This design was run with modified .lib files in place of the original ASAP7 PDK's. Gate delays, capacitances and power were changed (see the excerpt below), so these are not the results of the original ASAP7. The PDK's .lef, .gds and wire RC files are unchanged.

**src/rtl/ahb_slave_ctrl.sv**
```systemverilog
// ahb_slave_ctrl
//   AHB-Lite slave transfer controller for the USB endpoint register and
//   data-buffer block. Captures the address phase, classifies each transfer
//   as legal/illegal and sequences the data phase (OKAY, buffer wait states,
//   or a two-cycle ERROR response). Emits one-cycle access strobes.
//
// Parameters
//   MAX_WAIT   consecutive buf_busy cycles tolerated before ERROR (1..255)
//
// Ports
//   clk, n_rst                 clock, asynchronous active-low reset
//   hsel, htrans, hwrite,      AHB address-phase inputs
//   haddr, hsize
//   buf_busy                   data buffer cannot service the access now
//   hready, hresp              HREADYOUT / HRESP
//   haddr_reg, hsize_reg,      registered address phase, to the decoder
//   hwrite_reg
//   data_phase                 current cycle is an OKAY-completing data phase
//   buf_read, buf_write        buffer pop / push strobes
//   reg_write                  write strobe for 0xC / 0xD
//   err_addr, err_sticky       only with AHB_SLAVE_ERR_CAPTURE_EN defined:
//                              address of the last ERROR and a sticky flag,
//                              cleared by a legal write to 0xD
module ahb_slave_ctrl #(
  parameter int unsigned MAX_WAIT = 15
) (
  input  logic       clk,
  input  logic       n_rst,
  input  logic       hsel,
  input  logic [1:0] htrans,
  input  logic       hwrite,
  input  logic [3:0] haddr,
  input  logic [1:0] hsize,
  input  logic       buf_busy,
  output logic       hready,
  output logic       hresp,
  output logic [3:0] haddr_reg,
  output logic [1:0] hsize_reg,
  output logic       hwrite_reg,
  output logic       data_phase,
  output logic       buf_read,
  output logic       buf_write,
  output logic       reg_write
`ifdef AHB_SLAVE_ERR_CAPTURE_EN
  ,
  output logic [3:0] err_addr,
  output logic       err_sticky
`endif
);

  typedef enum logic [2:0] {
    S_IDLE,
    S_DATA,
    S_BUF,
    S_ERR1,
    S_ERR2
  } state_t;

  state_t     state;
  logic [7:0] wait_cnt;
  logic       legal;
  logic       accept;
  logic       buf_wait;
  logic       buf_done;
  logic       timeout;

  // Legality of the transfer currently on the address-phase inputs.
  always_comb begin
    legal = 1'b0;
    if (hsize != 2'd3) begin
      if (haddr[3:2] == 2'b00) begin
        legal = (hsize == 2'd0) ||
                (hsize == 2'd1 && !haddr[0]) ||
                (hsize == 2'd2 && haddr[1:0] == 2'b00);
      end else if (haddr[3:2] == 2'b01) begin
        legal = !hwrite && ((hsize == 2'd0) || (hsize == 2'd1 && !haddr[0]));
      end else if (haddr == 4'h8) begin
        legal = !hwrite && (hsize == 2'd0);
      end else if (haddr == 4'hC || haddr == 4'hD) begin
        legal = (hsize == 2'd0);
      end
    end
  end

  // Buffer completion must be visible in the same cycle buf_busy drops,
  // so the BUF-state outputs combine the state register with buf_busy;
  // every other output is a pure decode of registered state.
  assign buf_wait   = (state == S_BUF) && buf_busy;
  assign buf_done   = (state == S_BUF) && !buf_busy;
  assign timeout    = buf_wait && (wait_cnt == 8'(MAX_WAIT - 1));

  assign hready     = !(buf_wait || state == S_ERR1);
  assign hresp      = (state == S_ERR1) || (state == S_ERR2);
  assign data_phase = (state == S_DATA) || buf_done;
  assign buf_read   = buf_done && !hwrite_reg;
  assign buf_write  = buf_done && hwrite_reg;
  assign reg_write  = (state == S_DATA) && hwrite_reg && (haddr_reg[3:1] == 3'b110);

  // NONSEQ (10) or SEQ (11) only.
  assign accept     = hsel && (htrans == 2'b10 || htrans == 2'b11) && hready;

  always_ff @(posedge clk or negedge n_rst) begin
    if (!n_rst) begin
      state      <= S_IDLE;
      wait_cnt   <= '0;
      haddr_reg  <= '0;
      hsize_reg  <= '0;
      hwrite_reg <= 1'b0;
    end else if (accept) begin
      haddr_reg  <= haddr;
      hsize_reg  <= hsize;
      hwrite_reg <= hwrite;
      wait_cnt   <= '0;
      if (!legal)
        state <= S_ERR1;
      else if (haddr[3:2] == 2'b00)
        state <= S_BUF;
      else
        state <= S_DATA;
    end else if (buf_wait) begin
      if (timeout) begin
        state    <= S_ERR1;
        wait_cnt <= '0;
      end else begin
        wait_cnt <= wait_cnt + 8'd1;
      end
    end else if (state == S_ERR1) begin
      state <= S_ERR2;
    end else begin
      // hready=1 with nothing accepted: data phase finished, bus idles.
      state    <= S_IDLE;
      wait_cnt <= '0;
    end
  end

`ifdef AHB_SLAVE_ERR_CAPTURE_EN
  // An illegal accept enters ERR1 on the same edge that loads haddr_reg,
  // so the address is taken from the bus rather than the stale register.
  // Entering ERR1 takes priority over a coincident clearing write.
  always_ff @(posedge clk or negedge n_rst) begin
    if (!n_rst) begin
      err_addr   <= '0;
      err_sticky <= 1'b0;
    end else if (accept && !legal) begin
      err_addr   <= haddr;
      err_sticky <= 1'b1;
    end else if (timeout) begin
      err_addr   <= haddr_reg;
      err_sticky <= 1'b1;
    end else if (reg_write && haddr_reg == 4'hD) begin
      err_sticky <= 1'b0;
    end
  end
`endif

endmodule

```
**config.mk**
```make
export PLATFORM = asap7
export DESIGN_NAME = ahb_slave_ctrl
export DESIGN_NICKNAME = d
export VERILOG_FILES = /design/src/rtl/ahb_slave_ctrl.sv
export SDC_FILE = /design/constraint.sdc
export NUM_CORES = 1
export LEC_CHECK = 0
export BUFFER_PORTS_ARGS = -buffer_cell BUFx2_ASAP7_75t_R
export CORE_AREA = 1 1 6.5 6.7
export CORNER = TC
export CTS_BUF_LIST = BUFx4_ASAP7_75t_R
export DETAILED_ROUTE_END_ITERATION = 10
export DIE_AREA = 0 0 7.5 7.7
export PLACE_DENSITY = 0.83
export SYNTH_ARGS = -nofsm -noshare
export SYNTH_HDL_FRONTEND = slang
export SYNTH_SLANG_ARGS = --single-unit
export TC_NLDM_LIB_FILES = /design/modified/asap7sc7p5t_AO_RVT_TT_nldm_211120.lib /design/modified/asap7sc7p5t_INVBUF_RVT_TT_nldm_220122.lib /design/modified/asap7sc7p5t_OA_RVT_TT_nldm_211120.lib /design/modified/asap7sc7p5t_SIMPLE_RVT_TT_nldm_211120.lib /design/modified/asap7sc7p5t_SEQ_RVT_TT_nldm_220123.lib
```
**constraint.sdc**
```tcl
# times in ps, capacitances in fF
create_clock -name clk -period 300 [get_ports clk]
set_input_delay 30 -clock clk [delete_from_list [all_inputs] [get_ports clk]]
set_output_delay 30 -clock clk [all_outputs]
set_load 0.5 [all_outputs]
```
**asap7_excerpts/config.mk**
```make
# Excerpt of asap7/config.mk
# The design's config.mk overrides what is set with ?=.
export DONT_USE_CELLS          = *x1p*_ASAP7* *xp*_ASAP7*
export DONT_USE_CELLS          += SDF* ICG*
export IO_PLACER_H             ?= M4
export IO_PLACER_V             ?= M5
export PLACE_DENSITY ?= 0.60
export MIN_ROUTING_LAYER       ?= M2
export MIN_CLK_ROUTING_LAYER   ?= M4
export MAX_ROUTING_LAYER       ?= M7
```
**asap7_excerpts/tech.lef**
```lef
# Excerpt of asap7/lef/asap7_tech_1x_201209.lef
LAYER M1
  TYPE ROUTING ;
  DIRECTION VERTICAL ;
  PITCH 0.036 ;
  WIDTH 0.018 ;
END M1
LAYER M2
  TYPE ROUTING ;
  DIRECTION HORIZONTAL ;
  WIDTH 0.018 ;
  PITCH 0.045 0.036 ;
END M2
LAYER M3
  TYPE ROUTING ;
  DIRECTION VERTICAL ;
  PITCH 0.036 ;
  WIDTH 0.018 ;
END M3
LAYER M4
  TYPE ROUTING ;
  DIRECTION HORIZONTAL ;
  PITCH 0.048 ;
  WIDTH 0.024 ;
END M4
LAYER M5
  TYPE ROUTING ;
  DIRECTION VERTICAL ;
  PITCH 0.048 ;
  WIDTH 0.024 ;
END M5
LAYER M6
  TYPE ROUTING ;
  DIRECTION HORIZONTAL ;
  PITCH 0.064 ;
  WIDTH 0.032 ;
END M6
LAYER M7
  TYPE ROUTING ;
  DIRECTION VERTICAL ;
  PITCH 0.064 ;
  WIDTH 0.032 ;
  TYPE ROUTING ;
  DIRECTION VERTICAL ;
END M7
# Excerpt of asap7/lef/asap7sc7p5t_28_R_1x_220121a.lef
SITE asap7sc7p5t
  CLASS CORE ;
  SIZE 0.054 BY 0.270 ;
END asap7sc7p5t
```
**asap7_excerpts/setRC.tcl**
```tcl
# Excerpt of asap7/setRC.tcl
# kohm/um and fF/um, for estimates until the routed wires are extracted.
set_layer_rc -layer M2 -resistance 4.62311E-02 -capacitance 1.84542E-01
set_layer_rc -layer M3 -resistance 3.63251E-02 -capacitance 1.53955E-01
set_layer_rc -layer M4 -resistance 2.03083E-02 -capacitance 1.89434E-01
set_layer_rc -layer M5 -resistance 1.93005E-02 -capacitance 1.71593E-01
set_layer_rc -layer M6 -resistance 1.18619E-02 -capacitance 1.76146E-01
set_layer_rc -layer M7 -resistance 1.25311E-02 -capacitance 1.47030E-01
set_wire_rc -signal -resistance 3.23151E-02 -capacitance 1.73323E-01
set_wire_rc -clock -resistance 5.13971E-02 -capacitance 1.44549E-01
```
**asap7_excerpts/modified/cells.lib**
```liberty
/* modified .lib: these are not the original PDK's values */
/* Excerpt of the modified library that the flow read. Cells: for some kinds of gate, the type with
   the most total area after synthesis of the first run. It also covers part of the worst setup path
   after synthesis of the first run. Some of that path's arcs have their delay table, with only the
   index points near the path's slews and loads. Where several tables fit an arc's edges, the
   slowest sets its delay; tables that set no delay on this path are left out. Further tables are
   examples, with their first few index points only. All files have the units and conditions of the
   first. Everything else is left out. */
/* /design/modified/asap7sc7p5t_AO_RVT_TT_nldm_211120.lib (modified) */
library (asap7sc7p5t_AO_RVT_TT_nldm_211120) {
  delay_model : table_lookup;
  capacitive_load_unit (1,ff);
  leakage_power_unit : "1pW";
  time_unit : "1ps";
  voltage_unit : "1V";
  nom_voltage : 0.7;
  lu_table_template (delay_template_7x7_x1) {
    variable_1 : input_net_transition;
    variable_2 : total_output_net_capacitance;
  }
  cell (AO21x1_ASAP7_75t_R) {
    area : 0.08748;
    leakage_power () {
      value : 191.706;
    }
    pin (Y) {
      direction : output;
      function : "(A1 * A2) + (B)";
      timing () {
        related_pin : "A1";
        timing_sense : positive_unate;
        timing_type : combinational;
        cell_rise (delay_template_7x7_x1) {
          index_1 ("10, 20, 40");
          index_2 ("0.72, 1.44, 2.88");
          values ( \
            "18.4851, 21.8855, 28.0618", \
            "20.6007, 24.0048, 30.1936", \
            "23.9039, 27.3662, 33.6607" \
          );
        }
      }
    }
    pin (A1) {
      direction : input;
      capacitance : 0.389217;
    }
    pin (A2) {
      direction : input;
      capacitance : 0.399014;
    }
    pin (B) {
      direction : input;
      capacitance : 0.399516;
    }
  }
}
/* /design/modified/asap7sc7p5t_INVBUF_RVT_TT_nldm_220122.lib (modified) */
library (asap7sc7p5t_INVBUF_RVT_TT_nldm_211120) {
  lu_table_template (delay_template_7x7_x1) {
    variable_1 : input_net_transition;
    variable_2 : total_output_net_capacitance;
  }
  power_lut_template (power_template_7x7_x1) {
    variable_1 : input_transition_time;
    variable_2 : total_output_net_capacitance;
  }
  cell (BUFx2_ASAP7_75t_R) {
    area : 0.0729;
    leakage_power () {
      value : 251.024;
    }
    pin (Y) {
      direction : output;
      function : "A";
      timing () {
        related_pin : "A";
        timing_sense : positive_unate;
        timing_type : combinational;
        cell_fall (delay_template_7x7_x1) {
          index_1 ("5, 10");
          index_2 ("2.88, 5.76");
          values ( \
            "20.4418, 25.4415", \
            "22.0635, 27.0637" \
          );
        }
      }
      internal_power () {
        related_pin : "A";
        rise_power (power_template_7x7_x1) {
          index_1 ("5, 10, 20");
          index_2 ("1.44, 2.88");
          values ( \
            "0.217241, 0.22763", \
            "0.212685, 0.222211", \
            "0.203201, 0.209282" \
          );
        }
      }
    }
    pin (A) {
      direction : input;
      capacitance : 0.502222;
    }
  }
  cell (INVx1_ASAP7_75t_R) {
    area : 0.04374;
    leakage_power () {
      value : 98.2249;
    }
    pin (Y) {
      direction : output;
      function : "!A";
      timing () {
        related_pin : "A";
        timing_sense : negative_unate;
        timing_type : combinational;
        cell_rise (delay_template_7x7_x1) {
          index_1 ("5, 10");
          index_2 ("0.72, 1.44");
          values ( \
            "6.07829, 8.6603", \
            "7.65544, 10.222" \
          );
        }
      }
    }
    pin (A) {
      direction : input;
      capacitance : 0.526939;
    }
  }
}
/* /design/modified/asap7sc7p5t_OA_RVT_TT_nldm_211120.lib (modified) */
library (asap7sc7p5t_OA_RVT_TT_nldm_211120) {
  lu_table_template (delay_template_7x7_x1) {
    variable_1 : input_net_transition;
    variable_2 : total_output_net_capacitance;
  }
  cell (OA211x2_ASAP7_75t_R) {
    area : 0.11664;
    pin (Y) {
      direction : output;
      function : "(A1 * B * C) + (A2 * B * C)";
      timing () {
        related_pin : "C";
        timing_sense : positive_unate;
        timing_type : combinational;
        when : "(A1 * A2 * B)";
        cell_fall (delay_template_7x7_x1) {
          index_1 ("40, 80");
          index_2 ("1.44, 2.88, 5.76");
          values ( \
            "37.3305, 40.3816, 45.2187", \
            "48.0685, 51.1692, 56.0149" \
          );
        }
      }
    }
    pin (A1) {
      direction : input;
      capacitance : 0.351426;
    }
    pin (A2) {
      direction : input;
      capacitance : 0.372174;
    }
    pin (B) {
      direction : input;
      capacitance : 0.283545;
    }
    pin (C) {
      direction : input;
      capacitance : 0.291207;
    }
  }
  cell (OA21x2_ASAP7_75t_R) {
    area : 0.10206;
    leakage_power () {
      value : 464.115;
    }
    pin (Y) {
      direction : output;
      function : "(A1 * B) + (A2 * B)";
    }
    pin (A1) {
      direction : input;
      capacitance : 0.399372;
    }
    pin (A2) {
      direction : input;
      capacitance : 0.421122;
    }
    pin (B) {
      direction : input;
      capacitance : 0.412311;
    }
  }
}
/* /design/modified/asap7sc7p5t_SIMPLE_RVT_TT_nldm_211120.lib (modified) */
library (asap7sc7p5t_SIMPLE_RVT_TT_nldm_211120) {
  lu_table_template (delay_template_7x7_x1) {
    variable_1 : input_net_transition;
    variable_2 : total_output_net_capacitance;
  }
  power_lut_template (power_template_7x7_x1) {
    variable_1 : input_transition_time;
    variable_2 : total_output_net_capacitance;
  }
  cell (AND3x1_ASAP7_75t_R) {
    area : 0.08748;
    leakage_power () {
      value : 135.018;
    }
    pin (Y) {
      direction : output;
      function : "(A * B * C)";
      timing () {
        related_pin : "A";
        timing_sense : positive_unate;
        timing_type : combinational;
        cell_rise (delay_template_7x7_x1) {
          index_1 ("5, 10");
          index_2 ("0.72, 1.44");
          values ( \
            "25.4077, 29.7953", \
            "26.9108, 31.3533" \
          );
        }
      }
    }
    pin (A) {
      direction : input;
      capacitance : 0.542575;
    }
    pin (B) {
      direction : input;
      capacitance : 0.508774;
    }
    pin (C) {
      direction : input;
      capacitance : 0.508107;
    }
  }
  cell (NAND2x1_ASAP7_75t_R) {
    area : 0.08748;
    leakage_power () {
      value : 179.734;
    }
    pin (Y) {
      direction : output;
      function : "(!A) + (!B)";
      timing () {
        related_pin : "A";
        timing_sense : negative_unate;
        timing_type : combinational;
        cell_rise (delay_template_7x7_x1) {
          index_1 ("5, 10");
          index_2 ("0.72, 1.44, 2.88");
          values ( \
            "11.9337, 15.3425, 21.9912", \
            "13.9064, 17.4271, 24.0536" \
          );
        }
      }
    }
    pin (A) {
      direction : input;
      capacitance : 0.841656;
    }
    pin (B) {
      direction : input;
      capacitance : 0.841781;
    }
  }
  cell (NOR2x1_ASAP7_75t_R) {
    area : 0.08748;
    leakage_power () {
      value : 239.623;
    }
    pin (Y) {
      direction : output;
      function : "(!A * !B)";
      timing () {
        related_pin : "A";
        timing_sense : negative_unate;
        timing_type : combinational;
        cell_rise (delay_template_7x7_x1) {
          index_1 ("20, 40, 80");
          index_2 ("2.88, 5.76");
          values ( \
            "17.0329, 25.6029", \
            "20.7867, 29.7195", \
            "26.1957, 36.7515" \
          );
        }
      }
    }
    pin (A) {
      direction : input;
      capacitance : 1.00136;
    }
    pin (B) {
      direction : input;
      capacitance : 1.01718;
    }
  }
  cell (OR3x1_ASAP7_75t_R) {
    area : 0.08748;
    leakage_power () {
      value : 186.706;
    }
    pin (Y) {
      direction : output;
      function : "(A) + (B) + (C)";
      timing () {
        related_pin : "A";
        timing_sense : positive_unate;
        timing_type : combinational;
        cell_rise (delay_template_7x7_x1) {
          index_1 ("5, 10, 20");
          index_2 ("0.72, 1.44");
          values ( \
            "9.18024, 11.2918", \
            "10.3365, 12.4441", \
            "12.3202, 14.4329" \
          );
        }
      }
      internal_power () {
        related_pin : "C";
        rise_power (power_template_7x7_x1) {
          index_1 ("5, 10, 20");
          index_2 ("0.72, 1.44");
          values ( \
            "0.150694, 0.156998", \
            "0.145137, 0.151325", \
            "0.139354, 0.144193" \
          );
        }
      }
    }
    pin (A) {
      direction : input;
      capacitance : 0.479122;
    }
    pin (B) {
      direction : input;
      capacitance : 0.44798;
    }
    pin (C) {
      direction : input;
      capacitance : 0.448212;
    }
  }
  cell (TIEHIx1_ASAP7_75t_R) {
    area : 0.04374;
    leakage_power () {
      value : 2.34991;
    }
    pin (H) {
      direction : output;
      function : "1";
    }
  }
  cell (XOR2x2_ASAP7_75t_R) {
    area : 0.16038;
    leakage_power () {
      value : 516.877;
    }
    pin (Y) {
      direction : output;
      function : "(A * !B) + (!A * B)";
      timing () {
        related_pin : "A";
        timing_sense : positive_unate;
        timing_type : combinational;
        when : "!B";
        cell_rise (delay_template_7x7_x1) {
          index_1 ("5, 10, 20");
          index_2 ("1.44, 2.88");
          values ( \
            "16.3501, 19.123", \
            "17.2063, 19.9773", \
            "18.7939, 21.552" \
          );
        }
      }
    }
    pin (A) {
      direction : input;
      capacitance : 0.681419;
    }
    pin (B) {
      direction : input;
      capacitance : 0.719303;
    }
  }
}
/* /design/modified/asap7sc7p5t_SEQ_RVT_TT_nldm_220123.lib (modified) */
library (asap7sc7p5t_SEQ_RVT_TT_nldm_220123) {
  lu_table_template (delay_template_7x7) {
    variable_1 : input_net_transition;
    variable_2 : total_output_net_capacitance;
  }
  power_lut_template (passive_power_template_7x1) {
    variable_1 : input_transition_time;
  }
  cell (DFFASRHQNx1_ASAP7_75t_R) {
    area : 0.37908;
    leakage_power () {
      value : 473.23;
    }
    pin (QN) {
      direction : output;
      function : "IQN";
      timing () {
        related_pin : "CLK";
        timing_sense : non_unate;
        timing_type : rising_edge;
        cell_fall (delay_template_7x7) {
          index_1 ("5, 10");
          index_2 ("2.88, 5.76");
          values ( \
            "75.282, 90.3227", \
            "77.2188, 92.2594" \
          );
        }
      }
    }
    pin (CLK) {
      direction : input;
      capacitance : 0.342545;
      internal_power () {
        when : "(!D * !RESETN * !SETN * !QN)";
        rise_power (passive_power_template_7x1) {
          index_1 ("5, 10, 20");
          values ( \
            "0.275024, 0.272031, 0.267005" \
          );
        }
      }
    }
    pin (D) {
      direction : input;
      capacitance : 0.415642;
    }
    pin (RESETN) {
      direction : input;
      capacitance : 0.547445;
    }
    pin (SETN) {
      direction : input;
      capacitance : 0.798793;
    }
    ff (IQN,IQNN) {
      clear : "!SETN";
      clocked_on : "CLK";
      next_state : "!D";
      preset : "!RESETN";
    }
  }
}
```
The following results are with the modified .lib, not the original.
### Word-level counts from Yosys, hierarchy flattened

Cells that the tools add are included.

| cells by class | value |
|---|---|
| add/sub/neg operators | 1 |
| multiplexer cells | 15 |
| equality and inequality tests | 17 |
| reductions and logical operators | 28 |

Operator list:

| operator | number |
|---|---|
| 2-to-1 mux 8 bit | 4 |
| logical AND 1 bit | 13 |
| == test 4 bit (second input constant) | 3 |
| 2-to-1 mux 3 bit | 4 |
| adder 8 x 1 -> 8 bit (second input constant) | 1 |
| == test 8 x 4 -> 1 bit (second input constant) | 1 |
| logical OR 1 bit | 7 |
| == test 2 bit (second input constant) | 3 |
| == test 3 x 2 -> 1 bit (second input constant) | 2 |
| == test 3 bit (second input constant) | 2 |
| logical NOT 2 bit | 3 |
| logical NOT 1 bit | 5 |
| 2-to-1 mux 1 bit | 5 |
| == test 2 x 1 -> 1 bit (second input constant) | 2 |
| 2-to-1 mux 2 bit | 2 |
| == test 3 x 1 -> 1 bit (second input constant) | 1 |
| != test 3 x 2 -> 1 bit (second input constant) | 1 |
| != test 3 bit (second input constant) | 1 |
| != test 2 bit (second input constant) | 1 |

| word-level totals | value |
|---|---|
| bits of input ports | 13 |
| logic and storage cells | 66 |
| register bits | 18 |

### Longest topological paths before layout

Gate-level depths: netlist of the first run.

| depth | value |
|---|---|
| depth in word-level cells | 9 |
| mapped depth | 6 |
| depth with buffers taken out | 4 |

### Worst setup path before layout of the first run

Ideal clock, no wire load.

| timing | value |
|---|---|
| path kind | flip-flop to flip-flop |
| from | register state[2] |
| to | register state[1] |
| arrival | 200.8 ps |
| cell stages (with the launch flop) | 6 |
| path buffers | 2 |
| required time | 279.4 ps |
| clock period less this slack | 221.4 ps |
| library setup time | 20.6 ps |
| path slack | 78.6 ps |
| path through | DFFASRHQNx1 > OA211x2 > BUFx2 > NOR2x1 > AO21x1 > BUFx2 |

| on the way | value |
|---|---|
| cells in the longest elaborated chain, start to end | 6 |
| elaborated cells between the ends (all ways) | 10 |
| those cells by class | 3 x eq/ne; 2 x mux; 5 x reduce/logical |

Ends and longest elaborated chain:

| element | RTL line | RTL |
|---|---|---|
| start, declared | 59 | `state_t state;` |
| start signal, assigned | 104 | `state <= S_IDLE;` |
| start signal, assigned | 115 | `state <= S_ERR1;` |
| start signal, assigned | 117 | `state <= S_BUF;` |
| == test 3 x 2 -> 1 bit | 88 | `assign buf_wait = (state == S_BUF) && buf_busy;` |
| logical AND 1 bit | 88 |  |
| logical OR 1 bit | 92 | `assign hready = !(buf_wait \|\| state == S_ERR1);` |
| logical NOT 1 bit | 92 |  |
| logical AND 1 bit | 100 | `assign accept = hsel && (htrans == 2'b10 \|\| htrans == 2'b11) && hready;` |
| != test 3 x 2 -> 1 bit (no line) / 2-to-1 mux 3 bit (equally long branches) | - |  |

Several ways; a longest one is shown, not always the timed one.
A chain may end at the register's enable or synchronous reset.

### Worst setup path after layout of the first run

| timing | value |
|---|---|
| from | register state[2] |
| to | output port reg_write |

| on the way | value |
|---|---|
| cells in the longest elaborated chain, start to end | 3 |

Ends and longest elaborated chain:

| element | RTL line | RTL |
|---|---|---|
| == test 3 x 1 -> 1 bit | 97 | `assign reg_write = (state == S_DATA) && hwrite_reg && (haddr_reg[3:1] == 3'b110);` |
| logical AND 1 bit (2 in series) | 97 |  |
| end, declared | 43 | `output logic reg_write` |

Every way passes these cells.

### Use of the excerpt's cells after synthesis of the first run

Instances and area:

| cell type | number | area of all instances (µm²) |
|---|---|---|
| DFFASRHQNx1 | 18 | 6.823 |
| OR3x1 | 12 | 1.050 |
| BUFx2 | 12 | 0.875 |
| AO21x1 | 9 | 0.787 |
| OA21x2 | 7 | 0.714 |
| INVx1 | 15 | 0.656 |
| AND3x1 | 6 | 0.525 |
| NAND2x1 | 4 | 0.350 |
| OA211x2 | 3 | 0.350 |
| XOR2x2 | 2 | 0.321 |
| NOR2x1 | 3 | 0.262 |
| TIEHIx1 | 1 | 0.044 |
| types not in the excerpt (16) | 28 | 3.164 |
| all cells | 120 | 15.921 |

### Cell delays on the worst setup path before layout of the first run

Ideal clock, no wire load.

| start of the path | value |
|---|---|
| path kind | flip-flop to flip-flop |
| launch clock arrival | 0.0 ps |

Arc by arc:

| cell type | timing arc | edges | input slew (ps) | fanout | load capacitance (fF) | arc delay (ps) | arrival at the output (ps) |
|---|---|---|---|---|---|---|---|
| DFFASRHQNx1 | CLK->QN | rise->fall | 0.0 | 9 | 4.33 | 80.9 | 80.9 |
| OA211x2 | C->Y | fall->fall | 53.0 | 1 | 0.50 | 38.8 | 119.7 |
| BUFx2 | A->Y | fall->fall | 9.6 | 10 | 5.14 | 25.9 | 145.6 |
| NOR2x1 | A->Y | fall->rise | 20.5 | 8 | 3.33 | 18.5 | 164.1 |
| AO21x1 | A1->Y | rise->rise | 28.7 | 1 | 0.50 | 21.0 | 185.1 |
| BUFx2 | A->Y | rise->rise | 9.9 | 1 | 0.42 | 15.7 | 200.8 |

| at the end point | value |
|---|---|
| arrival | 200.8 ps |
| required time | 279.4 ps |
| path slack | 78.6 ps |

The following results are with the modified .lib, not the original.
==> flow_metrics.py, run 1 <==
metrics = {
    "placed_design": {
        "dpl.cell_count": 186,
        "globalplace.congestion": 0.509,
        "place.detailed.hpwl_um": 213,
        "buffer_ports.inserted": 24,
    },
    "setup_path": {
        "worst_setup_path_startpoint": "state[2]$_DFFE_PN0P_",
        "endpoint_kind": "primary output",
        "cp.required_ps": 270,
        "critical_path.max_stage_delay_ps": 91,
        "largest_driver_fanout_on_the_critical_path": 9,
        "arrival_ps": 252,
        "slowest_stage": "DFFASRHQNx1_ASAP7_75t_R",
        "critical_path_cell_count": 3,
        "r2r_setup_slack_ps": 68,
        "setup.worst_path.start_class": "register",
        "crit_chain": "AND3x1, AND5x1, BUFx2",
        "path_delay_family": "simple AND/OR/NAND/NOR gates",
        "r2r.worst_path.cells": 3,
        "setup_crit_path_kind": "reg -> out",
        "reg2reg_from": "state[2]$_DFFE_PN0P_",
        "path_buf_inv": 1,
        "worst_r2r_endpoint": "wait_cnt[3]$_DFFE_PN0P_",
    },
    "outcome": {
        "outcome": "completed",
    },
    "detailed_routing": {
        "antenna_violating_nets_post_route": 0,
        "detail_route.wirelength_um": 264,
        "detailroute.via_count": 1103,
        "vias_per_cell": 5.74,
        "routed_wire_length_per_instance_um": 1.38,
        "detail_route.iter0.violations": 39,
        "route.detailed.drc": 0,
        "drt_pass_1_iters": 2,
    },
    "timing": {
        "worst-slew-pin-transition_ps": 69.9,
        "fin_setup_tns_ps": 0,
        "setup_viol_count_final": 0,
        "final_period_utilization_pct": 94.1,
        "rsz_0062_raised_after_global_routing": "false",
        "fmax_ghz": 3.54,
        "worst_slew_margin_rel_pct": 78.1,
        "finalMaxSlewViolations": 0,
        "skew_ps": 1.65,
        "timing.final.crit_period_ps": 282,
        "hold_violations": 0,
    },
    "die": {
        "floorplan.die_area_um2": 57.8,
        "num_rows": 20,
        "pin_count": 26,
        "die-height_um": 7.70,
        "floorplan.core_area_um2": 29.5,
        "die-width_um": 7.50,
        "initial_utilization_pct": 54.1,
    },
    "power_and_ir_drop": {
        "power.leakage_nw": 23.6,
        "power.combinational.fraction_pct": 30.5,
        "relative_contribution_of_the_clock_network_to_total_power_pct": 27.3,
        "seqPwrFrac_pct": 42.2,
        "worst_ir_drop_vdd_v": 0.00427,
        "cellPowerDensity_nw_per_um2": 8080,
        "internal-power_mw": 0.113,
        "switching_share_pct": 25.7,
        "p_sw_mw": 0.0390,
        "p_total_mw": 0.152,
    },
    "clock_tree": {
        "tritoncts": "built",
        "total_cts_buffers": 3,
        "clk-insertion-delay-late_ps": 46,
        "cts_num_sinks": 18,
        "clk_pin_slew_ps": 18,
        "cts-htree-levels": 1,
        "postCtsSetupBuffers": 0,
        "post_cts_resized": 0,
        "clk_root_buffer_cell": "BUFx4_ASAP7_75t_R",
        "cts.path.max_buffers": 2,
        "cts.hold.buffers_added": 2,
    },
    "hold_path": {
        "min-delay-start": "buf_busy",
        "hold-path-cell-count": 3,
        "holdPathEnd": "state[0]$_DFFE_PN0P_",
        "holdCritPathClass": "in -> reg",
    },
    "yosys": {
        "synthDominantCellAreaShare_pct": 42.9,
        "synthesis.instances": 120,
        "ys.flop_type": "DFFASRHQNx1_ASAP7_75t_R",
        "syn-cell-area_um2": 15.9,
        "ys_top_cells_by_count": "DFFASRHQNx1_ASAP7_75t_R, INVx1_ASAP7_75t_R, BUFx2_ASAP7_75t_R, OR3x1_ASAP7_75t_R, AO21x1_ASAP7_75t_R",
        "synth-async-reset-ratio_pct": 100,
        "ys_ff_latch": 18,
        "ys_types": 28,
        "library_cell_with_the_highest_instance_count_after_synthesis": "DFFASRHQNx1_ASAP7_75t_R",
        "synth-warning-count": 1,
        "netlist_top_cells_area": "DFFASRHQNx1_ASAP7_75t_R, OR3x1_ASAP7_75t_R, BUFx2_ASAP7_75t_R",
        "synth_sequential_area_ratio_pct": 42.9,
        "avgSynthCellArea_um2": 0.133,
        "netlist.top_cell.by_area": "DFFASRHQNx1_ASAP7_75t_R",
    },
    "job": {
        "maxcap_viol_count": 0,
    },
    "global_route": {
        "globalRoute.totalOverflow": 0,
        "gr-usage-all-layers_pct": 5.90,
        "grt_start_max_net_pins": 19,
        "grt_pass1_vias": 1040,
        "grt_first_pass_wirelength_um": 450,
    },
    "final_layout": {
        "register_area_um2": 6.82,
        "largest_register_ffs": 8,
        "multiInputGateArea_um2": 6.95,
        "antennaDiodeCount": 0,
        "layout.filler_cells": 161,
        "syn2layout_area_growth_pct": 17.9,
        "final_layout_net_count": 166,
        "count_of_placed_standard_cells_in_the_final_layout_fillers_left_out": 192,
        "final_layout_size_suffix_gt1_share_pct": 35.5,
    },
}
## cells in the final DEF, fill, tap and decap left out
master,count
BUFx2_ASAP7_75t_R,26
DFFASRHQNx1_ASAP7_75t_R,18
TIEHIx1_ASAP7_75t_R,18
INVx1_ASAP7_75t_R,16
OR3x1_ASAP7_75t_R,12
AO21x1_ASAP7_75t_R,9
OA21x2_ASAP7_75t_R,7
AND3x1_ASAP7_75t_R,6
OR2x2_ASAP7_75t_R,4
NAND2x1_ASAP7_75t_R,4
OAI21x1_ASAP7_75t_R,4
OA211x2_ASAP7_75t_R,3
NOR2x1_ASAP7_75t_R,3
AND2x2_ASAP7_75t_R,3
BUFx4_ASAP7_75t_R,3
AND3x2_ASAP7_75t_R,2
XOR2x2_ASAP7_75t_R,2
AOI211x1_ASAP7_75t_R,2
INVx2_ASAP7_75t_R,1
INVx3_ASAP7_75t_R,1
AND5x1_ASAP7_75t_R,1
AND4x1_ASAP7_75t_R,1
OR5x1_ASAP7_75t_R,1
AO21x2_ASAP7_75t_R,1
OR4x1_ASAP7_75t_R,1
AO221x1_ASAP7_75t_R,1
XNOR2x2_ASAP7_75t_R,1
AO32x1_ASAP7_75t_R,1
## power by group through the flow
| stage | combinational, mW | clock, mW | sequential (mW) |
|---|---|---|---|
| floorplan | 0.0381 | 0 | 0.0649 |
| CTS | 0.0464 | 0.0412 | 0.0640 |
| global route | 0.0485 | 0.0433 | 0.0643 |
| finish | 0.0462 | 0.0414 | 0.0639 |
| global placement | 0.0451 | 0 | 0.0653 |
| detailed placement | 0.0457 | 0 | 0.0653 |
## metal layers
| metal | GRT usage (%) | vias to the layer above | wire, µm |
|---|---|---|---|
| M1 | - | 439 | - |
| M2 | 12.8 | 591 | 102 |
| M3 | 11.9 | 57 | 129 |
| M4 | 2.33 | 16 | 24 |
| M5 | 1.78 | 0 | 7 |
| M6 | 0 | 0 | 0 |
| M7 | 0 | - | 0 |
## final cells by class
type | count | area share (%)
Inverter | 17 | 4.20
Clock buffer | 3 | 1.63
Tie cell | 18 | 4.20
Timing Repair Buffer | 26 | 10.1
Multi-Input combinational cell | 69 | 37.1
Sequential cell | 18 | 36.4
Tap cell | 40 | 6.22
Clock inverter | 1 | 0.233
## worst max path at each step
stage,endpoint
6_report,reg_write
5_1_grt,reg_write
4_1_cts,reg_write
3_5_place_dp,wait_cnt[7]$_DFFE_PN0P_
3_3_place_gp,wait_cnt[3]$_DFFE_PN0P_
2_1_floorplan,state[1]$_DFFE_PN0P_
## cells by family after synthesis
kind of cell | after synthesis | synth area share, %
and+or+nand+nor | 38 | 21.6
AOI/OAI and AO/OA | 28 | 19.0
other | 1 | 0.275
buffers and inverters | 32 | 13.2
DFF | 18 | 42.9
xor gates and xnor gates | 3 | 3.02
## worst reg2reg max path: stages, from the launching register on
cell and delay [ps]:
DFFASRHQNx1_ASAP7_75t_R 91, AND3x1_ASAP7_75t_R 54, AO21x2_ASAP7_75t_R 33, AND3x2_ASAP7_75t_R 35
## stage by stage
stage	worst slack, ps	utilization, %	instance area (µm²)	hold slack, ps
2_1_floorplan	78.6	-	16.7	6.30
3_3_place_gp	72.5	62.0	18.3	33.2
3_5_place_dp	70.6	62.0	18.3	33.5
4_1_cts	18.8	63.7	18.8	6.26
5_1_grt	10.1	63.7	18.8	8.58
6_report	17.8	63.7	18.8	6.00
Power figures use the tool's default switching activity.
==> inputs of run 2 (changes only) <==
Settings changed: CTS_BUF_LIST BUFx4_ASAP7_75t_R to BUFx4_ASAP7_75t_R BUFx8_ASAP7_75t_R.
The following results are with the modified .lib, not the original.
==> run 2 against run 1 <==
Worst hold slack barely moved. Worst setup slack barely moved. Power rose by 9.0%. Clock skew rose by 0.23 ps. Via count did not move. Global-route usage fell by 0.050 points. Fmax barely moved. Design area rose by 0.70%. Clock power rose by 33%. Register-to-register slack barely moved. Largest cell class unchanged. Largest power group unchanged.
==> flow_metrics.py, run 2 (synthesis gave the netlist of run 1 again) <==
metrics = {
    "setup_path": {
        "path_buf_inv": 1,
        "setup.worst_path.start_class": "register",
        "slowest_stage": "DFFASRHQNx1_ASAP7_75t_R",
        "endpoint_kind": "primary output",
        "r2r.worst_path.cells": 3,
        "crit_chain": "AND3x1, AND5x1, BUFx2",
        "largest_driver_fanout_on_the_critical_path": 9,
        "arrival_ps": 252,
        "path_delay_family": "simple AND/OR/NAND/NOR gates",
        "setup_crit_path_kind": "reg -> out",
        "critical_path_cell_count": 3,
        "cp.required_ps": 270,
        "critical_path.max_stage_delay_ps": 91,
    },
    "final_layout": {
        "largest_register_ffs": 8,
        "antennaDiodeCount": 0,
        "final_layout_net_count": 166,
        "finalCoreUtilization_pct": 64.2,
        "layout.cells.most_common_list": "BUFx2_ASAP7_75t_R, DFFASRHQNx1_ASAP7_75t_R, TIEHIx1_ASAP7_75t_R",
        "syn2layout_area_growth_pct": 18.7,
        "layout.filler_cells": 165,
        "mostFrequentLayoutCell": "BUFx2_ASAP7_75t_R",
        "final_layout_size_suffix_gt1_share_pct": 36.2,
    },
    "die": {
        "floorplan.core_area_um2": 29.5,
        "initial_utilization_pct": 54.1,
        "floorplan.die_area_um2": 57.8,
        "die-height_um": 7.70,
        "pin_count": 26,
        "num_rows": 20,
        "die-width_um": 7.50,
    },
    "detailed_routing": {
        "route.detailed.drc": 0,
        "detail_route.iter0.violations": 39,
        "route.top_layer_used": "M5",
        "drt_pass_1_iters": 2,
        "m2_length_um": 102,
        "routed_wire_length_per_instance_um": 1.37,
        "antenna_violating_nets_post_route": 0,
        "detailroute.via_count": 1103,
        "detail_route.wirelength_um": 263,
        "m3_length_um": 128,
        "vias_per_cell": 5.74,
        "wl_m4_um": 24,
    },
    "timing": {
        "finalMaxSlewViolations": 0,
        "fin_setup_tns_ps": 0,
        "fmax_ghz": 3.54,
        "timing.final.crit_period_ps": 282,
        "worst-slew-pin-transition_ps": 69.9,
        "setup_viol_count_final": 0,
        "rsz_0062_raised_after_global_routing": "false",
        "worst_slew_margin_rel_pct": 78.1,
        "skew_ps": 1.87,
        "hold_violations": 0,
        "final_period_utilization_pct": 94.1,
    },
    "global_route": {
        "grt_start_max_net_pins": 19,
        "grt_pass1_vias": 1034,
        "grt_first_pass_wirelength_um": 447,
        "globalRoute.totalOverflow": 0,
        "gr-usage-all-layers_pct": 5.85,
    },
    "clock_tree": {
        "total_cts_buffers": 3,
        "clk_root_buffer_cell": "BUFx4_ASAP7_75t_R",
        "clk_pin_slew_ps": 18,
        "post_cts_resized": 0,
        "tritoncts": "built",
        "cts.path.max_buffers": 2,
        "clk-insertion-delay-late_ps": 47,
        "cts_num_sinks": 18,
        "cts.hold.buffers_added": 2,
        "cts-htree-levels": 1,
        "postCtsSetupBuffers": 0,
    },
    "job": {
        "maxcap_viol_count": 0,
    },
    "hold_path": {
        "holdCritPathClass": "in -> reg",
        "hold-path-cell-count": 3,
    },
    "outcome": {
        "outcome": "completed",
    },
    "power_and_ir_drop": {
        "worst_ir_drop_vdd_v": 0.00431,
        "cellPowerDensity_nw_per_um2": 8740,
        "power.leakage_nw": 24.0,
    },
    "placed_design": {
        "buffer_ports.inserted": 24,
        "globalplace.congestion": 0.509,
        "place.detailed.hpwl_um": 213,
    },
}
## run 2: cell types whose count changed in the layout (fill, tap and decap cells not counted)
cell / change
BUFx8_ASAP7_75t_R: +1
INVx1_ASAP7_75t_R: -1
## run 2: worst paths after layout
check	startpoint	slack, ps	endpoint
min in group asynchronous	n_rst	8	wait_cnt[6]$_DFFE_PN0P_
max in group asynchronous	n_rst	274	state[1]$_DFFE_PN0P_
worst max register to register	state[2]$_DFFE_PN0P_	68	wait_cnt[3]$_DFFE_PN0P_
worst min-delay path	buf_busy	6	state[0]$_DFFE_PN0P_
worst max-delay path	state[2]$_DFFE_PN0P_	18	reg_write
worst min register to register	hsize_reg[1]$_DFFE_PN0P_	68	hsize_reg[1]$_DFFE_PN0P_
## run 2: power by group
group | internal [mW] | switching (mW) | leakage, nW
Clock | 0.0364 | 0.0187 | 1.10
Sequential | 0.0603 | 0.00357 | 4.78
Combinational | 0.0290 | 0.0172 | 18.1
## run 2: stage by stage
step | worst slack (ps) | instances | power (mW) | hold WS (ps) | area, µm²
finish | 17.8 | 192 | 0.165 | 5.98 | 18.9
global route | 10.1 | 192 | 0.170 | 8.58 | 18.9
CTS | 18.8 | 192 | 0.165 | 6.26 | 18.9
detailed placement | 70.6 | 186 | 0.111 | 33.5 | 18.3
global placement | 72.5 | 186 | 0.110 | 33.2 | 18.3
floorplan | 78.6 | 137 | 0.103 | 6.30 | 16.7
## run 2: cell type report
class                      count  area, µm²  share of cell area (%)
multi-input combinational     69       6.95                    36.8
tie                           18      0.787                    4.17
sequential                    18       6.82                    36.1
timing repair buffer          26       1.90                    10.0
inverter                      17      0.787                    4.17
clock buffer                   4      0.481                    2.55
tap                           40       1.17                    6.17
## run 2: routing by layer
layer,track usage (%),up-vias
M1,-,439
M2,12.9,591
M3,11.7,57
M4,2.26,16
M5,1.78,0
M6,0,0
M7,0,-
## run 2: worst min-delay path, stage by stage
cell                 delay [ps]
BUFx2_ASAP7_75t_R            18
NAND2x1_ASAP7_75t_R          15
OAI21x1_ASAP7_75t_R           7
==> inputs of run 3 (changes only) <==
Settings changed: CORE_AREA 1 1 6.5 6.7 to 1 1 6.6 6.8, CTS_BUF_LIST BUFx4_ASAP7_75t_R BUFx8_ASAP7_75t_R to not set, DIE_AREA 0 0 7.5 7.7 to 0 0 7.6 7.8, PLACE_DENSITY 0.83 to 0.81.
The following results are with the modified .lib, not the original.
==> run 3 against run 2 <==
Flip-flop and latch count unchanged. Cell count up 1.6%. Worst hold slack worse by 2.0 ps. Clock skew up 2.0 ps. Core utilization down 4.3 points.
==> flow_metrics.py, run 3 (synthesis gave the netlist of run 1 again) <==
metrics = {
    "detailed_routing": {
        "vias_per_cell": 5.74,
        "detail_route.wirelength_um": 269,
        "route.detailed.drc": 0,
        "wl_m4_um": 30,
        "m3_length_um": 133,
        "m2_length_um": 94,
        "detailroute.via_count": 1120,
        "drt_pass_1_iters": 3,
        "routed_wire_length_per_instance_um": 1.38,
        "detail_route.iter0.violations": 37,
        "antenna_violating_nets_post_route": 0,
    },
    "global_route": {
        "use_m3_pct": 12.4,
        "grt_start_max_net_pins": 13,
        "globalRoute.totalOverflow": 0,
        "groute.layer.m2.usage_pct": 12.3,
        "grt_pass1_vias": 1135,
        "global_route_layer_with_the_greatest_usage": "M3",
        "gr-usage-all-layers_pct": 6.12,
        "grt_use_m4_pct": 3.10,
        "grt_first_pass_wirelength_um": 466,
    },
    "clock_tree": {
        "clk-insertion-delay-late_ps": 41,
        "postCtsSetupBuffers": 0,
        "cts_num_sinks": 18,
        "cts.path.max_buffers": 2,
        "total_cts_buffers": 3,
        "clk_root_buffer_cell": "BUFx2_ASAP7_75t_R",
        "post_cts_resized": 0,
        "cts-htree-levels": 1,
        "tritoncts": "built",
        "clk_pin_slew_ps": 26,
    },
    "final_layout": {
        "register_area_um2": 6.82,
        "layout.cell_area.non_filler_um2": 18.9,
        "multiInputGateArea_um2": 6.95,
        "final_layout_net_count": 167,
        "mostFrequentLayoutCell": "BUFx2_ASAP7_75t_R",
        "syn2layout_area_growth_pct": 18.6,
        "antennaDiodeCount": 0,
        "layout.cells.most_common_list": "BUFx2_ASAP7_75t_R, DFFASRHQNx1_ASAP7_75t_R, TIEHIx1_ASAP7_75t_R",
        "count_of_placed_standard_cells_in_the_final_layout_fillers_left_out": 195,
        "layout.filler_cells": 187,
        "largest_register_ffs": 8,
        "final_layout_size_suffix_gt1_share_pct": 36.6,
    },
    "die": {
        "die-height_um": 7.80,
        "die-width_um": 7.60,
        "pin_count": 26,
        "num_rows": 21,
        "initial_utilization_pct": 50.5,
        "floorplan.core_area_um2": 31.5,
        "floorplan.die_area_um2": 59.3,
    },
    "setup_path": {
        "largest_driver_fanout_on_the_critical_path": 9,
        "endpoint_kind": "primary output",
        "r2r.worst_path.cells": 3,
        "setup_crit_path_kind": "reg -> out",
        "crit_chain": "AND3x1, AND5x1, BUFx2",
        "slowest_stage": "DFFASRHQNx1_ASAP7_75t_R",
        "setup.worst_path.start_class": "register",
        "critical_path.max_stage_delay_ps": 93,
        "arrival_ps": 247,
        "cp.required_ps": 270,
    },
    "timing": {
        "fin_setup_tns_ps": 0,
        "final_period_utilization_pct": 92.4,
        "worst_slew_margin_rel_pct": 78.5,
        "fmax_ghz": 3.61,
        "skew_ps": 3.88,
        "finalMaxSlewViolations": 0,
        "setup_viol_count_final": 0,
        "rsz_0062_raised_after_global_routing": "false",
        "hold_violations": 0,
        "timing.final.crit_period_ps": 277,
        "worst-slew-pin-transition_ps": 68.7,
    },
    "placed_design": {
        "dpl.cell_count": 188,
        "globalplace.congestion": 0.527,
        "place.detailed.hpwl_um": 215,
        "buffer_ports.inserted": 24,
        "placed_area_um2": 18.3,
    },
    "outcome": {
        "outcome": "completed",
    },
    "power_and_ir_drop": {
        "power.leakage_nw": 23.7,
        "switching_share_pct": 26.1,
        "cellPowerDensity_nw_per_um2": 7980,
        "power.combinational.fraction_pct": 30.8,
        "internal-power_mw": 0.111,
        "seqPwrFrac_pct": 42.4,
        "relative_contribution_of_the_clock_network_to_total_power_pct": 26.8,
        "worst_ir_drop_vdd_v": 0.00393,
        "p_sw_mw": 0.0392,
    },
    "hold_path": {
        "holdCritPathClass": "in -> async",
    },
    "job": {
        "maxcap_viol_count": 0,
    },
}
==> run 3: changes by cell type in the layout (fill, tap and decap cells not counted) <==
cell	delta
BUFx2_ASAP7_75t_R	+4
BUFx8_ASAP7_75t_R	-1
BUFx5_ASAP7_75t_R	+1
BUFx4_ASAP7_75t_R	-3
==> run 3: layer usage <==
metal  up-vias  part of all wire, %
M1         441                    -
M2         608                   35
M3          58                   49
M4          13                   11
M5           0                  3.7
M6           0                    0
M7           -                    0
==> run 3: area by class of cell <==
class	instances	area share, %
Clock buffer	4	1.78
Inverter	17	4.17
Multi-Input combinational cell	69	36.8
Sequential cell	18	36.1
Tap cell	42	6.49
Tie cell	18	4.17
Timing Repair Buffer	27	10.4
==> run 3: what timing repair did <==
item	4_1_cts	5_1_grt
hold endpoints to repair	18	0
hold buffers	3	0
setup endpoints to repair	0	0
==> run 3: worst max-delay path, delay by kind of cell (launching register included) <==
family / cells / cell delay [ps]
simple gates: 2 / 93
flops: 1 / 93
buf+inv: 1 / 19
==> run 3: path summary, 6_finish.rpt <==
path,start,end,slack (ps)
setup / recovery,state[2]$_DFFE_PN0P_,reg_write,23
hold / removal,n_rst,wait_cnt[1]$_DFFE_PN0P_,4
setup reg to reg,state[2]$_DFFE_PN0P_,wait_cnt[7]$_DFFE_PN0P_,68
hold reg to reg,haddr_reg[0]$_DFFE_PN0P_,haddr_reg[0]$_DFFE_PN0P_,67
max in group asynchronous,n_rst,wait_cnt[2]$_DFFE_PN0P_,247
min in group clk,buf_busy,state[0]$_DFFE_PN0P_,9
==> run 3: power by group through the flow <==
| stage | sequential [mW] | combinational [mW] | clock [mW] |
|---|---|---|---|
| floorplan | 0.0649 | 0.0381 | 0 |
| global placement | 0.0653 | 0.0452 | 0 |
| detailed placement | 0.0655 | 0.0455 | 0 |
| CTS | 0.0639 | 0.0465 | 0.0408 |
| global route | 0.0643 | 0.0487 | 0.0433 |
| finish | 0.0639 | 0.0463 | 0.0404 |
==> run 3: through the flow <==
stage | hold slack [ps] | setup WS (ps) | total power [mW] | utilization (%)
2_1_floorplan | 6.30 | 78.6 | 0.103 | -
5_1_grt | 3.19 | 16.6 | 0.156 | 59.9
3_5_place_dp | 34.1 | 73.0 | 0.111 | 58.1
4_1_cts | 3.98 | 22.8 | 0.151 | 59.9
3_3_place_gp | 34.3 | 74.9 | 0.111 | 58.1
6_report | 4.02 | 22.9 | 0.151 | 59.9
